File: src/rtl/vga_timing_pkg.sv
// rtl/vga_timing_pkg.sv - shared raster timing constants, sync bundle type and total-length helpers
package vga_timing_pkg;

    localparam int CNT_W = 10;
    localparam int CNT_MAX_TOTAL = 1 << CNT_W;

    // 640x480@60, 25 MHz pixel clock
    localparam int DEF_H_ACTIVE = 640;
    localparam int DEF_H_FP     = 16;
    localparam int DEF_H_SYNC   = 96;
    localparam int DEF_H_BP     = 48;
    localparam int DEF_V_ACTIVE = 480;
    localparam int DEF_V_FP     = 10;
    localparam int DEF_V_SYNC   = 2;
    localparam int DEF_V_BP     = 33;

    localparam logic SYNC_ACTIVE_LOW  = 1'b0;
    localparam logic SYNC_ACTIVE_HIGH = 1'b1;

    localparam int SYNC_DELAY_MAX = 7;

    typedef struct packed {
        logic hs;
        logic vs;
        logic blank_n;
    } sync_bus_t;

    localparam int SYNC_BUS_W = $bits(sync_bus_t);

    function automatic int line_total(input int active, input int fp, input int sync, input int bp);
        return active + fp + sync + bp;
    endfunction

    function automatic int h_total_default();
        return line_total(DEF_H_ACTIVE, DEF_H_FP, DEF_H_SYNC, DEF_H_BP);
    endfunction

    function automatic int v_total_default();
        return line_total(DEF_V_ACTIVE, DEF_V_FP, DEF_V_SYNC, DEF_V_BP);
    endfunction

endpackage

File: src/rtl/vga_timing_gen_delay_line.sv
// rtl/vga_timing_gen_delay_line.sv - vga_delay_line: width/depth shift register with sync reset value and enable
// DEPTH=0 degenerates to a wire so the syncs line up with X/Y.
module vga_delay_line #(
    parameter int               WIDTH     = 3,
    parameter int               DEPTH     = 3,
    parameter logic [WIDTH-1:0] RESET_VAL = '0
) (
    input  logic             clk_i,
    input  logic             rst_i,
    input  logic             en_i,
    input  logic [WIDTH-1:0] data_i,
    output logic [WIDTH-1:0] data_o
);

    if (DEPTH == 0) begin : g_bypass
        logic unused_ctrl;
        assign unused_ctrl = ^{clk_i, rst_i, en_i};
        assign data_o      = data_i;
    end else begin : g_shift
        logic [WIDTH-1:0] stage_q [DEPTH];

        always_ff @(posedge clk_i) begin
            if (rst_i) begin
                for (int i = 0; i < DEPTH; i++) begin
                    stage_q[i] <= RESET_VAL;
                end
            end else if (en_i) begin
                stage_q[0] <= data_i;
                for (int i = 1; i < DEPTH; i++) begin
                    stage_q[i] <= stage_q[i-1];
                end
            end
        end

        assign data_o = stage_q[DEPTH-1];
    end

endmodule

File: src/rtl/vga_timing_gen.sv
// rtl/vga_timing_gen.sv - VGA raster timing generator: X/Y, line/frame pulses, delayed HS/VS/BLANK_n
// Optional clock enable input iCE when VGA_TIMING_CE_EN is defined.
module vga_timing_gen
    import vga_timing_pkg::*;
#(
    parameter int   H_ACTIVE   = DEF_H_ACTIVE,
    parameter int   H_FP       = DEF_H_FP,
    parameter int   H_SYNC     = DEF_H_SYNC,
    parameter int   H_BP       = DEF_H_BP,
    parameter int   V_ACTIVE   = DEF_V_ACTIVE,
    parameter int   V_FP       = DEF_V_FP,
    parameter int   V_SYNC     = DEF_V_SYNC,
    parameter int   V_BP       = DEF_V_BP,
    parameter logic SYNC_POL   = SYNC_ACTIVE_LOW,
    parameter int   SYNC_DELAY = 3
) (
    input  logic             iVGA_CLK,
    input  logic             iRST,
`ifdef VGA_TIMING_CE_EN
    input  logic             iCE,
`endif
    output logic [CNT_W-1:0] oVGA_X,
    output logic [CNT_W-1:0] oVGA_Y,
    output logic             oHS,
    output logic             oVS,
    output logic             oBLANK_n,
    output logic             oLINE_START,
    output logic             oFRAME_START
);

    localparam int H_TOTAL = line_total(H_ACTIVE, H_FP, H_SYNC, H_BP);
    localparam int V_TOTAL = line_total(V_ACTIVE, V_FP, V_SYNC, V_BP);

    if (H_TOTAL > CNT_MAX_TOTAL || V_TOTAL > CNT_MAX_TOTAL) begin : g_bad_total
        $error("vga_timing_gen: line or frame total exceeds 10-bit counter range");
    end
    if (SYNC_DELAY < 0 || SYNC_DELAY > SYNC_DELAY_MAX) begin : g_bad_delay
        $error("vga_timing_gen: SYNC_DELAY must be 0..7");
    end

    localparam logic [CNT_W-1:0] H_LAST     = CNT_W'(H_TOTAL - 1);
    localparam logic [CNT_W-1:0] V_LAST     = CNT_W'(V_TOTAL - 1);
    localparam logic [CNT_W-1:0] H_ACT      = CNT_W'(H_ACTIVE);
    localparam logic [CNT_W-1:0] V_ACT      = CNT_W'(V_ACTIVE);
    localparam logic [CNT_W-1:0] H_SYNC_BEG = CNT_W'(H_ACTIVE + H_FP);
    localparam logic [CNT_W-1:0] H_SYNC_END = CNT_W'(H_ACTIVE + H_FP + H_SYNC);
    localparam logic [CNT_W-1:0] V_SYNC_BEG = CNT_W'(V_ACTIVE + V_FP);
    localparam logic [CNT_W-1:0] V_SYNC_END = CNT_W'(V_ACTIVE + V_FP + V_SYNC);

    localparam sync_bus_t SYNC_IDLE = '{hs: !SYNC_POL, vs: !SYNC_POL, blank_n: 1'b0};

    logic ce;
`ifdef VGA_TIMING_CE_EN
    assign ce = iCE;
`else
    assign ce = 1'b1;
`endif

    logic [CNT_W-1:0] h_cnt_q, h_cnt_d;
    logic [CNT_W-1:0] v_cnt_q, v_cnt_d;

    always_comb begin
        h_cnt_d = h_cnt_q;
        v_cnt_d = v_cnt_q;
        if (ce) begin
            if (h_cnt_q == H_LAST) begin
                h_cnt_d = '0;
                v_cnt_d = (v_cnt_q == V_LAST) ? '0 : v_cnt_q + CNT_W'(1);
            end else begin
                h_cnt_d = h_cnt_q + CNT_W'(1);
            end
        end
    end

    always_ff @(posedge iVGA_CLK) begin
        if (iRST) begin
            h_cnt_q <= '0;
            v_cnt_q <= '0;
        end else begin
            h_cnt_q <= h_cnt_d;
            v_cnt_q <= v_cnt_d;
        end
    end

    // Output stage: X/Y, pulses and the undelayed sync bundle share one register stage
    logic [CNT_W-1:0] x_q, x_d;
    logic [CNT_W-1:0] y_q, y_d;
    logic             line_start_q, line_start_d;
    logic             frame_start_q, frame_start_d;
    sync_bus_t        sync_q, sync_d;
    logic             h_act, v_act, h_in_sync, v_in_sync;

    always_comb begin
        h_act         = (h_cnt_q < H_ACT);
        v_act         = (v_cnt_q < V_ACT);
        h_in_sync     = (h_cnt_q >= H_SYNC_BEG) && (h_cnt_q < H_SYNC_END);
        v_in_sync     = (v_cnt_q >= V_SYNC_BEG) && (v_cnt_q < V_SYNC_END);
        x_d           = x_q;
        y_d           = y_q;
        line_start_d  = line_start_q;
        frame_start_d = frame_start_q;
        sync_d        = sync_q;
        if (ce) begin
            x_d            = h_act ? h_cnt_q : '0;
            y_d            = v_act ? v_cnt_q : '0;
            line_start_d   = (h_cnt_q == '0);
            frame_start_d  = (h_cnt_q == '0) && (v_cnt_q == '0);
            sync_d.hs      = h_in_sync ? SYNC_POL : !SYNC_POL;
            sync_d.vs      = v_in_sync ? SYNC_POL : !SYNC_POL;
            sync_d.blank_n = h_act && v_act;
        end
    end

    always_ff @(posedge iVGA_CLK) begin
        if (iRST) begin
            x_q           <= '0;
            y_q           <= '0;
            line_start_q  <= 1'b0;
            frame_start_q <= 1'b0;
            sync_q        <= SYNC_IDLE;
        end else begin
            x_q           <= x_d;
            y_q           <= y_d;
            line_start_q  <= line_start_d;
            frame_start_q <= frame_start_d;
            sync_q        <= sync_d;
        end
    end

    logic [SYNC_BUS_W-1:0] sync_dly_raw;
    sync_bus_t             sync_dly;

    vga_delay_line #(
        .WIDTH     (SYNC_BUS_W),
        .DEPTH     (SYNC_DELAY),
        .RESET_VAL (SYNC_BUS_W'(SYNC_IDLE))
    ) u_sync_dly (
        .clk_i  (iVGA_CLK),
        .rst_i  (iRST),
        .en_i   (ce),
        .data_i (sync_q),
        .data_o (sync_dly_raw)
    );

    assign sync_dly = sync_bus_t'(sync_dly_raw);

    assign oVGA_X   = x_q;
    assign oVGA_Y   = y_q;
    assign oHS      = sync_dly.hs;
    assign oVS      = sync_dly.vs;
    assign oBLANK_n = sync_dly.blank_n;
    // Pulse registers hold across disabled cycles; gating with ce keeps each event one clock wide
    assign oLINE_START  = line_start_q & ce;
    assign oFRAME_START = frame_start_q & ce;

endmodule

File: config.mk
export PLATFORM = asap7
export DESIGN_NAME = vga_timing_gen
export DESIGN_NICKNAME = d
export VERILOG_FILES = /design/src/rtl/vga_timing_pkg.sv /design/src/rtl/vga_timing_gen_delay_line.sv /design/src/rtl/vga_timing_gen.sv
export SDC_FILE = /design/constraint.sdc
export NUM_CORES = 1
export LEC_CHECK = 0
export BUFFER_PORTS_ARGS = -buffer_cell BUFx2_ASAP7_75t_R
export CORE_UTILIZATION = 62
export CORNER = BC
export CTS_CLUSTER_DIAMETER = 20
export DETAILED_ROUTE_END_ITERATION = 6
export PLACE_DENSITY = 0.85
export SYNTH_ARGS = -nofsm -noshare
export SYNTH_HDL_FRONTEND = slang
export SYNTH_SLANG_ARGS = --single-unit
File: constraint.sdc
# times in ps, capacitances in fF
create_clock -name iVGA_CLK -period 465 [get_ports iVGA_CLK]
set_input_delay 23.25 -clock iVGA_CLK [delete_from_list [all_inputs] [get_ports iVGA_CLK]]
set_output_delay 23.25 -clock iVGA_CLK [all_outputs]
set_load 5 [all_outputs]
==> out/qor.tcl, run 1 <==
set qor(grt_pass1_vias) 1653
set qor(switching_share_pct) 23.88
set qor(die_y_um) 8.971
set qor(die_w_um) 8.971
set qor(gpl.final_weighted_congestion) 0.4842
set qor(cpMostUsedCell) {OR5x1}
set qor(postRouteAntennaNets) 0
set qor(die_area_sq_um) 80.48
set qor(cellInternalPower_uw) 234.5
set qor(h_tree_depth) 2
set qor(fin_hold_ws_ps) 10.37
set qor(post-route-drc-count) 0
set qor(leakage_nw) 18.80
set qor(grt_max_degree) 28
set qor(setup_viol) 0
set qor(power.clock.fraction_pct) 32.5
set qor(fin_crit_sh_pct) 56.73
set qor(postSynthCellCount) 220
set qor(fillers) 243
set qor(vdd_ir_drop_max_v) 0.002010
set qor(antennaDiodeCount) 0
set qor(critical_path.n_buffers_inverters) 0
set qor(drtPass1Iterations) 4
set qor(first_iter_violations) 56
set qor(detailroute.via_count) 1783
set qor(yosys-top-cells-area) {DFFHQNx1, NOR2x1, INVx1, AND3x1, NAND2x1}
set qor(start_kind) {flip-flop}
set qor(power_frac_comb_pct) 7.3
set qor(result_of_the_run) {finished, final reports clean}
set qor(maxSlewViolCount) 0
set qor(crit_chain) {OR5x1 -> OR5x1 -> OR5x1 -> AOI21x1}
set qor(area_growth_pct) 9.917
set qor(crit_required_ps) 496
set qor(post_layout_instance_area_sq_um) 33.13
set qor(clock_sink_count) 54
set qor(io_buffer_count) 26
set qor(crit_path_top_delay_cell) {OR5x1}
set qor(power_share_of_the_sequential_group_pct) 60.2
set qor(yosys.area_share.xor_xnor_pct) 1.064
set qor(grt_overflow_total) 0
set qor(cp_slowest_stage_delay_ps) 82
set qor(synth_comb_area_leader) {simple AND/OR/NAND/NOR gates}
set qor(worstSetupPathType) {flip-flop to flip-flop}
set qor(ys_warnings) 2
set qor(ios) 27
set qor(grt_pass1_wl_um) 694
set qor(total_area_of_multi_input_combinational_cells_sq_um) 11.39
set qor(maxCapViolations) 0
set qor(yosys.area.top_type) {DFFHQNx1}
set qor(synth_compound_area_share_pct) 7.644
set qor(unrepaired_setup_endpoints_after_global_routing) {false}
set qor(vias_per_cell) 6.127
set qor(cts_inserted_buffers) 5
set qor(post_synthesis_async_set_or_reset_flop_share_pct) 0
set qor(min_path_type) {primary input to flip-flop}
set qor(synth.yosys.seq_area_share_pct) 52.25
set qor(fmax_ghz) 3.791
set qor(synth-main-ff-cell) {DFFHQNx1}
set qor(synth_simple_gate_area_share_pct) 29.08
set qor(hold_viol_final) 0
set qor(tightest_slew_ps) 162.1
set qor(cp.arrival_ps) 295
set qor(placement_rows) 25
set qor(yosysUniqueCellTypes) 30
set qor(post_synth_most_frequent_cells) {DFFHQNx1, INVx1, NOR2x1, AND3x1, NAND2x1}
set qor(cts.clk_slew.worst_paths_ps) 34
set qor(drive_above_1_share_pct) 21.16
set qor(cpLargestDelayFamily) {simple AND/OR/NAND/NOR gates}
set qor(global_route_total_usage_across_every_layer_pct) 6.797
set qor(dp_hpwl_um) 296.9
set qor(yosys.cell_count.top_type) {DFFHQNx1}
set qor(mappedNetlistNets) 222
set qor(ys_seq_elements) 54
set qor(cts-root-buf) {BUFx2}
set qor(placeableCoreArea_sq_um) 46.66
set qor(synth_adder_area_share_pct) 0
set qor(post_route_setup_tns_ps) 0
set qor(placed_cell_area_sq_um) 32.15
set qor(syn_area_sq_um) 30.14
set qor(post_cts.resized_instances) 0
set qor(critical_path_peak_fanout) 20
set qor(slew_headroom_pct) 49.35
set qor(crit_path_end_kind) {flip-flop}
set qor(cts_tree) {done}
set qor(average_footprint_of_a_synthesized_cell_sq_um) 0.1370
set qor(worst_skew_pair.late_latency_ps) 43
set qor(cts_max_path_buffers) 2
set qor(wl_um) 416
set qor(worst_clock_skew_ps) 4.582
set qor(initial_core_util_pct) 64.59
set qor(num-nets-final) 242
set qor(yosys.area.top_type_share_pct) 52.25
set qor(period_minus_slack_ps) 263.8
set qor(post_cts_setup_inserts) 0
set qor(post_drt_wl_per_cell_um) 1.430
set qor(switchingPower_uw) 73.58
set qor(power.density_cell_area_nw_per_um2) 9302
set qor(register_area_sq_um) 15.75
==> cell type report <==
class	instances	share of cell area [%]
multi-input combinational	114	34.38
clock inverter	1	0.2201
inverter	37	4.886
tap	50	4.401
clock buffer	7	2.509
timing repair buffer	27	5.942
tie	1	0.1320
sequential	54	47.54
==> logic make-up after synthesis <==
| logic type | after synthesis |
|---|---|
| compound gates | 19 |
| xor+xnor | 2 |
| buf+inv | 51 |
| flops | 54 |
| other cells | 1 |
| simple gates | 93 |
==> worst reg2reg max path: stages (launching register included) <==
cell	delay, ps
DFFHQNx1	61
OR5x1	45
OR5x1	82
OR5x1	55
AOI21x1	11
==> worst paths after layout <==
kind                                     from                          endpoint  slack [ps]  depth (start not counted)
max                                h_cnt_q[0]                        v_cnt_q[8]         201                          4
min                                      iRST  u_sync_dly.g_shift.stage_q[0][0]          10                          3
min reg2reg  u_sync_dly.g_shift.stage_q[0][2]  u_sync_dly.g_shift.stage_q[0][5]          31                          1
max reg2reg                        h_cnt_q[0]                        v_cnt_q[8]         201                          4
==> power by group through the flow <==
stage / logic [mW] / clock network (mW) / registers [mW]
3_5_place_dp: 0.0222 / 0 / 0.192
6_report: 0.0224 / 0.100 / 0.186
2_1_floorplan: 0.0230 / 0 / 0.190
5_1_grt: 0.0233 / 0.106 / 0.186
3_3_place_gp: 0.0220 / 0 / 0.192
4_1_cts: 0.0225 / 0.101 / 0.186
==> registers in the layout, summed over array words and instances (netlist names) <==
| register | count |
|---|---|
| line_start_q | 1 |
| v_cnt_q | 10 |
| h_cnt_q | 10 |
| u_sync_dly.g_shift.stage_q | 9 |
| frame_start_q | 1 |
| oVGA_X | 10 |
| sync_q | 3 |
| oVGA_Y | 10 |
==> repair_timing <==
action	4_1_cts	5_1_grt
endpoints found under the hold margin	3	0
setup endpoints to repair	0	0
hold buffers	1	0
==> placed cells by master, fill, tap and decap left out, types with 2 or more instances in the layout <==
cell type,count
DFFHQNx1,54
INVx1,37
BUFx2,32
NOR2x1,21
AND3x1,15
NAND2x1,14
OR3x1,11
OR4x1,10
OAI21x1,9
OR5x1,4
OR2x2,4
AND2x2,3
OA211x2,3
AND3x2,3
AO21x1,3
AND4x1,3
NAND3x1,2
AND5x1,2
BUFx12,2
==> through the flow <==
stage                     utilization [%]  setup slack, ps  power [mW]  cells
final                               71.00            201.2      0.3081    291
after CTS                           71.00            206.9      0.3087    291
after global routing                71.00            197.9      0.3152    291
after floorplan                         -            259.1      0.2126    220
after global placement              68.91            214.7      0.2143    282
after detailed placement            68.91            211.1      0.2146    282
==> per-layer routing <==
metal  global-route usage [%]  share of wire (%)  wire (um)  vias to the layer above
M1                          -                  -          -                      747
M2                      15.96                 38        160                      919
M3                      12.35                 47        194                       97
M4                      2.518                 11         47                       20
M5                      2.582                3.4         14                        0
M6                          0                  0          0                        0
M7                          0                  0          0                        -
No activity file was read; power rests on OpenSTA's default activity.
==> inputs of run 2 (changes only) <==
--- a/config.mk
+++ b/config.mk
@@ -6,11 +6,11 @@
 export NUM_CORES = 1
 export LEC_CHECK = 0
 export BUFFER_PORTS_ARGS = -buffer_cell BUFx2_ASAP7_75t_R
-export CORE_UTILIZATION = 62
+export CORE_UTILIZATION = 52
 export CORNER = BC
 export CTS_CLUSTER_DIAMETER = 20
 export DETAILED_ROUTE_END_ITERATION = 6
-export PLACE_DENSITY = 0.85
+export PLACE_DENSITY = 0.77
 export SYNTH_ARGS = -nofsm -noshare
 export SYNTH_HDL_FRONTEND = slang
 export SYNTH_SLANG_ARGS = --single-unit
==> constraint.sdc (replaced) <==
# times in ps, capacitances in fF
create_clock -name iVGA_CLK -period 240 [get_ports iVGA_CLK]
set_input_delay 12 -clock iVGA_CLK [delete_from_list [all_inputs] [get_ports iVGA_CLK]]
set_output_delay 12 -clock iVGA_CLK [all_outputs]
set_load 5 [all_outputs]
==> run 2 against run 1 <==
  * Non-clock buffer count grew 10
  * Highest routed layer unchanged
  * Critical path type unchanged
  * Combinational power up 120%
  * Largest cell class unchanged
  * Cell area grew 3.7%
==> out/qor.tcl, run 2 (synthesis results as in run 1) <==
set qor(result_of_the_run) {finished, final reports clean}
set qor(cellInternalPower_uw) 491.2
set qor(tightest_slew_ps) 72.86
set qor(initial_core_util_pct) 54.68
set qor(post-route-drc-count) 0
set qor(wl_um) 417
set qor(critical_path.endpoint) {v_cnt_q[8]}
set qor(worst-r2r-setup-slack_ps) 26
set qor(maxCapViolations) 0
set qor(vias_per_cell) 5.892
set qor(drive_above_1_share_pct) 24.30
set qor(crit_path_end_kind) {flip-flop}
set qor(grt_max_degree) 27
set qor(finish.utilization_pct) 62.33
set qor(h_tree_depth) 2
set qor(post-route-worst-setup-slack_ps) 26.49
set qor(die_y_um) 9.612
set qor(crit_path_top_delay_cell) {DFFHQNx1}
set qor(dp_hpwl_um) 303.3
set qor(global_route_total_usage_across_every_layer_pct) 6.099
set qor(area_growth_pct) 13.98
set qor(cts_inserted_buffers) 5
set qor(setup_viol) 0
set qor(cts_max_path_buffers) 2
set qor(leakage_nw) 20.28
set qor(placeableCoreArea_sq_um) 55.11
set qor(maxSlewViolCount) 0
set qor(cts.clk_slew.worst_paths_ps) 35
set qor(start_kind) {flip-flop}
set qor(period_minus_slack_ps) 213.5
set qor(cp.arrival_ps) 246
set qor(grt_pass1_vias) 1660
set qor(ios) 27
set qor(cts_tree) {done}
set qor(worstSetupPathType) {flip-flop to flip-flop}
set qor(placement_rows) 27
set qor(crit_chain) {OR5x1 -> OR5x1 -> BUFx3 -> OR5x1 -> AOI21x1}
set qor(grt_pass1_wl_um) 713
set qor(crit_required_ps) 272
set qor(ff2ff_path_depth) 5
set qor(grt_overflow_total) 0
set qor(power.density_cell_area_nw_per_um2) 18490
set qor(gpl.final_weighted_congestion) 0.4882
set qor(fillers) 302
set qor(fin_hold_ws_ps) 8.002
set qor(clock_sink_count) 54
set qor(post_drt_wl_per_cell_um) 1.367
set qor(antennaDiodeCount) 0
set qor(worst_skew_pair.late_latency_ps) 43
set qor(layout_commonest_cell) {DFFHQNx1}
set qor(detailroute.via_count) 1797
set qor(switching_share_pct) 22.65
set qor(timing_startpoint_of_the_critical_path) {h_cnt_q[4]}
set qor(die_w_um) 9.612
set qor(die_area_sq_um) 92.39
set qor(critical_path_peak_fanout) 20
set qor(power_frac_comb_pct) 7.7
set qor(first_iter_violations) 43
set qor(post_route_setup_tns_ps) 0
set qor(unrepaired_setup_endpoints_after_global_routing) {false}
set qor(fmax_ghz) 4.684
set qor(cp_slowest_stage_delay_ps) 43
set qor(worst_clock_skew_ps) 4.210
set qor(vdd_ir_drop_max_v) 0.004563
set qor(power_share_of_the_sequential_group_pct) 56.2
set qor(drtPass1Iterations) 4
set qor(power.clock.fraction_pct) 36.1
set qor(p_total_uw) 635.1
set qor(hold_viol_final) 0
set qor(postRouteAntennaNets) 0
set qor(post-place-ws_ps) 32.04
set qor(switchingPower_uw) 143.9
set qor(min_path_type) {primary input to flip-flop}
set qor(fin_crit_sh_pct) 88.96
set qor(cts-root-buf) {BUFx2}
set qor(io_buffer_count) 26
set qor(cpMostUsedCell) {OR5x1}
set qor(r2r-start) {h_cnt_q[4]}
set qor(layout.cells.most_common_list) {DFFHQNx1, INVx1, BUFx2, NOR2x1, AND3x1}
set qor(slew_headroom_pct) 77.23
set qor(r2r_end) {v_cnt_q[8]}
set qor(num-nets-final) 252
-- run 2: cell count changes in the layout (fill, tap and decap cells not counted), sizes merged --
cell,delta
BUF,+11
INV,-1
-- run 2: worst min path at each step --
stage	startpoint	end	slack [ps]	cells past startpoint
floorplan	iRST	u_sync_dly.g_shift.stage_q[0][0]	28	2
global placement	u_sync_dly.g_shift.stage_q[0][2]	u_sync_dly.g_shift.stage_q[0][5]	29	1
detailed placement	u_sync_dly.g_shift.stage_q[0][2]	u_sync_dly.g_shift.stage_q[0][5]	30	1
CTS	iRST	v_cnt_q[3]	7	4
global route	iRST	v_cnt_q[3]	6	4
finish	iRST	v_cnt_q[3]	8	4
-- run 2: timing repair --
action,CTS,global route
endpoints found under the setup margin,0,0
gates resized for setup,0,0
setup buffers,0,0
hold endpoints to repair,4,0
hold buffers,2,0
-- run 2: power by group through the flow --
stage               sequential (mW)  clock, mW  combinational, mW
floorplan                     0.367          0             0.0445
global placement              0.370          0             0.0481
detailed placement            0.370          0             0.0485
CTS                           0.357      0.232             0.0494
global route                  0.357      0.242             0.0515
finish                        0.357      0.229             0.0492
-- run 2: final cells by class --
| class | instances | area (sq um) | area share (%) |
|---|---|---|---|
| tie | 1 | 0.04374 | 0.1273 |
| inverter | 37 | 1.618 | 4.711 |
| multi-input combinational | 114 | 11.39 | 33.15 |
| timing repair buffer | 37 | 2.829 | 8.234 |
| clock buffer | 8 | 1.152 | 3.353 |
| tap | 54 | 1.575 | 4.584 |
| sequential | 54 | 15.75 | 45.84 |
-- run 2: per-layer routing --
layer / wire length [um] / part of all wire [%] / global-route usage (%)
M2: 165 / 40 / 13.59
M3: 198 / 47 / 11.48
M4: 35 / 8.4 / 2.144
M5: 18 / 4.3 / 2.716
M6: 0 / 0 / 0
M7: 0 / 0 / 0
-- run 2: worst max-delay path: cells and delay by family (launching register included) --
family	cells	cell delay, ps
AO/OA/AOI/OAI	1	10
buffers and inverters	1	28
flip-flops	1	43
AND/OR/NAND/NOR	3	118
-- run 2: through the flow --
step | instances | instance area [sq um]
3_5_place_dp | 295 | 33.05
5_1_grt | 305 | 34.35
4_1_cts | 305 | 34.35
6_report | 305 | 34.35
2_1_floorplan | 220 | 30.14
3_3_place_gp | 295 | 33.05
==> inputs of run 3 (changes only) <==
--- a/config.mk
+++ b/config.mk
@@ -6,11 +6,11 @@
 export NUM_CORES = 1
 export LEC_CHECK = 0
 export BUFFER_PORTS_ARGS = -buffer_cell BUFx2_ASAP7_75t_R
-export CORE_UTILIZATION = 52
+export CORE_UTILIZATION = 62
 export CORNER = BC
 export CTS_CLUSTER_DIAMETER = 20
 export DETAILED_ROUTE_END_ITERATION = 6
-export PLACE_DENSITY = 0.77
+export PLACE_DENSITY = 0.85
 export SYNTH_ARGS = -nofsm -noshare
 export SYNTH_HDL_FRONTEND = slang
 export SYNTH_SLANG_ARGS = --single-unit
==> constraint.sdc (replaced) <==
# times in ps, capacitances in fF
create_clock -name iVGA_CLK -period 260 [get_ports iVGA_CLK]
set_input_delay 13 -clock iVGA_CLK [delete_from_list [all_inputs] [get_ports iVGA_CLK]]
set_output_delay 13 -clock iVGA_CLK [all_outputs]
set_load 5 [all_outputs]
==> run 3 against run 2 <==
  * Clock skew increased by 0.10 ps
  * Setup slack improved by 8.6 ps
  * Sequential share of layout area increased by 0.71 points
  * Register-to-register slack improved by 9 ps
  * Global-route usage increased by 0.71 points
  * Largest power group unchanged
==> out/qor.tcl, run 3 (synthesis results as in run 1) <==
set qor(hold_end) {v_cnt_q[3]}
set qor(dp_hpwl_um) 288.1
set qor(crit_path_end_kind) {flip-flop}
set qor(io_buffer_count) 26
set qor(crit_required_ps) 292
set qor(crit_chain) {OR5x1 -> OR5x1 -> BUFx3 -> OR5x1 -> AOI21x1}
set qor(min_path_type) {primary input to flip-flop}
set qor(fmax_ghz) 4.446
set qor(cp.arrival_ps) 257
set qor(global_route_total_usage_across_every_layer_pct) 6.805
set qor(worstSetupPathType) {flip-flop to flip-flop}
set qor(area_growth_pct) 12.24
set qor(maxCapViolations) 0
set qor(cts.clk_slew.worst_paths_ps) 34
set qor(post-route-drc-count) 0
set qor(ff2ff_path_depth) 5
set qor(cts_max_path_buffers) 2
set qor(die_y_um) 8.971
set qor(vdd_ir_drop_max_v) 0.006082
set qor(maxSlewViolCount) 0
set qor(placeableCoreArea_sq_um) 46.66
set qor(first_iter_violations) 58
set qor(wl_um) 397
set qor(start_kind) {flip-flop}
set qor(ios) 27
set qor(cts-root-buf) {BUFx2}
set qor(drive_above_1_share_pct) 23.69
set qor(slew_headroom_pct) 77.89
set qor(cp_slowest_stage_delay_ps) 52
set qor(leakage_nw) 19.81
set qor(hold-path-cell-count) 4
set qor(r2r-start) {h_cnt_q[3]}
set qor(crit_path_top_delay_cell) {DFFHQNx1}
set qor(drtPass1Iterations) 4
set qor(result_of_the_run) {finished, final reports clean}
set qor(unrepaired_setup_endpoints_after_global_routing) {false}
set qor(h_tree_depth) 2
set qor(placement_rows) 25
set qor(post_layout_instance_area_sq_um) 33.83
set qor(critical_path_peak_fanout) 20
set qor(r2r_end) {v_cnt_q[8]}
set qor(die_w_um) 8.971
set qor(grt_pass1_wl_um) 699
set qor(tightest_slew_ps) 70.74
set qor(worst_skew_pair.late_latency_ps) 42
set qor(fillers) 239
set qor(postRouteAntennaNets) 0
set qor(period_minus_slack_ps) 224.9
set qor(placed_cell_area_sq_um) 32.85
set qor(grt_pass1_vias) 1621
set qor(layout.cells.most_common_list) {DFFHQNx1, INVx1, BUFx2, NOR2x1, AND3x1}
set qor(worst_clock_skew_ps) 4.313
set qor(hold_viol_final) 0
set qor(detailroute.via_count) 1789
set qor(worstHoldStart) {iRST}
set qor(grt_max_degree) 27
set qor(cts_tree) {done}
set qor(setup_viol) 0
set qor(num-nets-final) 251
set qor(clock_sink_count) 54
set qor(power.density_cell_area_nw_per_um2) 16180
set qor(worst-r2r-setup-slack_ps) 35
set qor(antennaDiodeCount) 0
set qor(die_area_sq_um) 80.48
set qor(gpl.final_weighted_congestion) 0.4824
set qor(grt_overflow_total) 0
set qor(initial_core_util_pct) 64.59
set qor(cpMostUsedCell) {OR5x1}
set qor(vias_per_cell) 5.983
set qor(cts_inserted_buffers) 5
set qor(post_drt_wl_per_cell_um) 1.328
set qor(post_route_setup_tns_ps) 0
set qor(fin_crit_sh_pct) 86.51
set qor(layout_commonest_cell) {DFFHQNx1}
==> run 3: cell count changes in the layout (fill, tap and decap cells not counted), sizes merged <==
| cell | previous run | this run |
|---|---|---|
| BUF | 45 | 43 |
==> run 3: layer usage <==
metal,vias up,global-route usage (%),wire length (um)
M1,764,-,-
M5,0,1.868,7
M7,-,0,0
M4,18,2.886,41
M2,930,15.79,157
M6,0,0,0
M3,77,12.75,191
==> run 3: critical path, delay by kind of cell (launching register included) <==
kind            cells  cell delay [ps]
simple gates        3              121
flops               1               52
buf+inv             1               27
compound gates      1               10
==> run 3: worst max path at each step <==
stage	startpoint	to	depth (start not counted)
2_1_floorplan	h_cnt_q[4]	v_cnt_q[1]	6
3_3_place_gp	h_cnt_q[3]	v_cnt_q[8]	5
3_5_place_dp	h_cnt_q[3]	v_cnt_q[8]	5
4_1_cts	h_cnt_q[3]	v_cnt_q[8]	5
5_1_grt	h_cnt_q[3]	v_cnt_q[8]	5
6_report	h_cnt_q[3]	v_cnt_q[8]	5
==> run 3: metrics by stage <==
step / std cells / worst slack (ps) / util (%) / power [mW] / hold WS, ps
3_3_place_gp: 290 / 43.18 / 70.41 / 0.3856 / 29.23
4_1_cts: 299 / 37.56 / 72.50 / 0.5474 / 7.936
5_1_grt: 299 / 31.91 / 72.50 / 0.5602 / 7.588
6_report: 299 / 35.08 / 72.50 / 0.5474 / 7.802
3_5_place_dp: 290 / 40.59 / 70.41 / 0.3858 / 29.59
2_1_floorplan: 220 / 54.10 / - / 0.3803 / 28.92
==> run 3: layout make-up <==
| type | instances | area [sq um] | area share [%] |
|---|---|---|---|
| Tap cell | 50 | 1.458 | 4.310 |
| Multi-Input combinational cell | 114 | 11.39 | 33.66 |
| Timing Repair Buffer | 36 | 2.741 | 8.103 |
| Sequential cell | 54 | 15.75 | 46.55 |
| Inverter | 37 | 1.618 | 4.784 |
| Tie cell | 1 | 0.04374 | 0.1293 |
| Clock buffer | 7 | 0.8311 | 2.457 |
==> run 3: timing repair <==
item / 4_1_cts / 5_1_grt
gates resized for setup: 0 / 0
hold buffers: 2 / 0
endpoints found under the hold margin: 3 / 0
setup buffers: 0 / 0
==> run 3: report_power, final <==
part | switching [mW] | internal (mW)
clock | 0.0943 | 0.0789
combinational | 0.0276 | 0.0172
sequential | 0.00645 | 0.323
total | 0.128 | 0.419
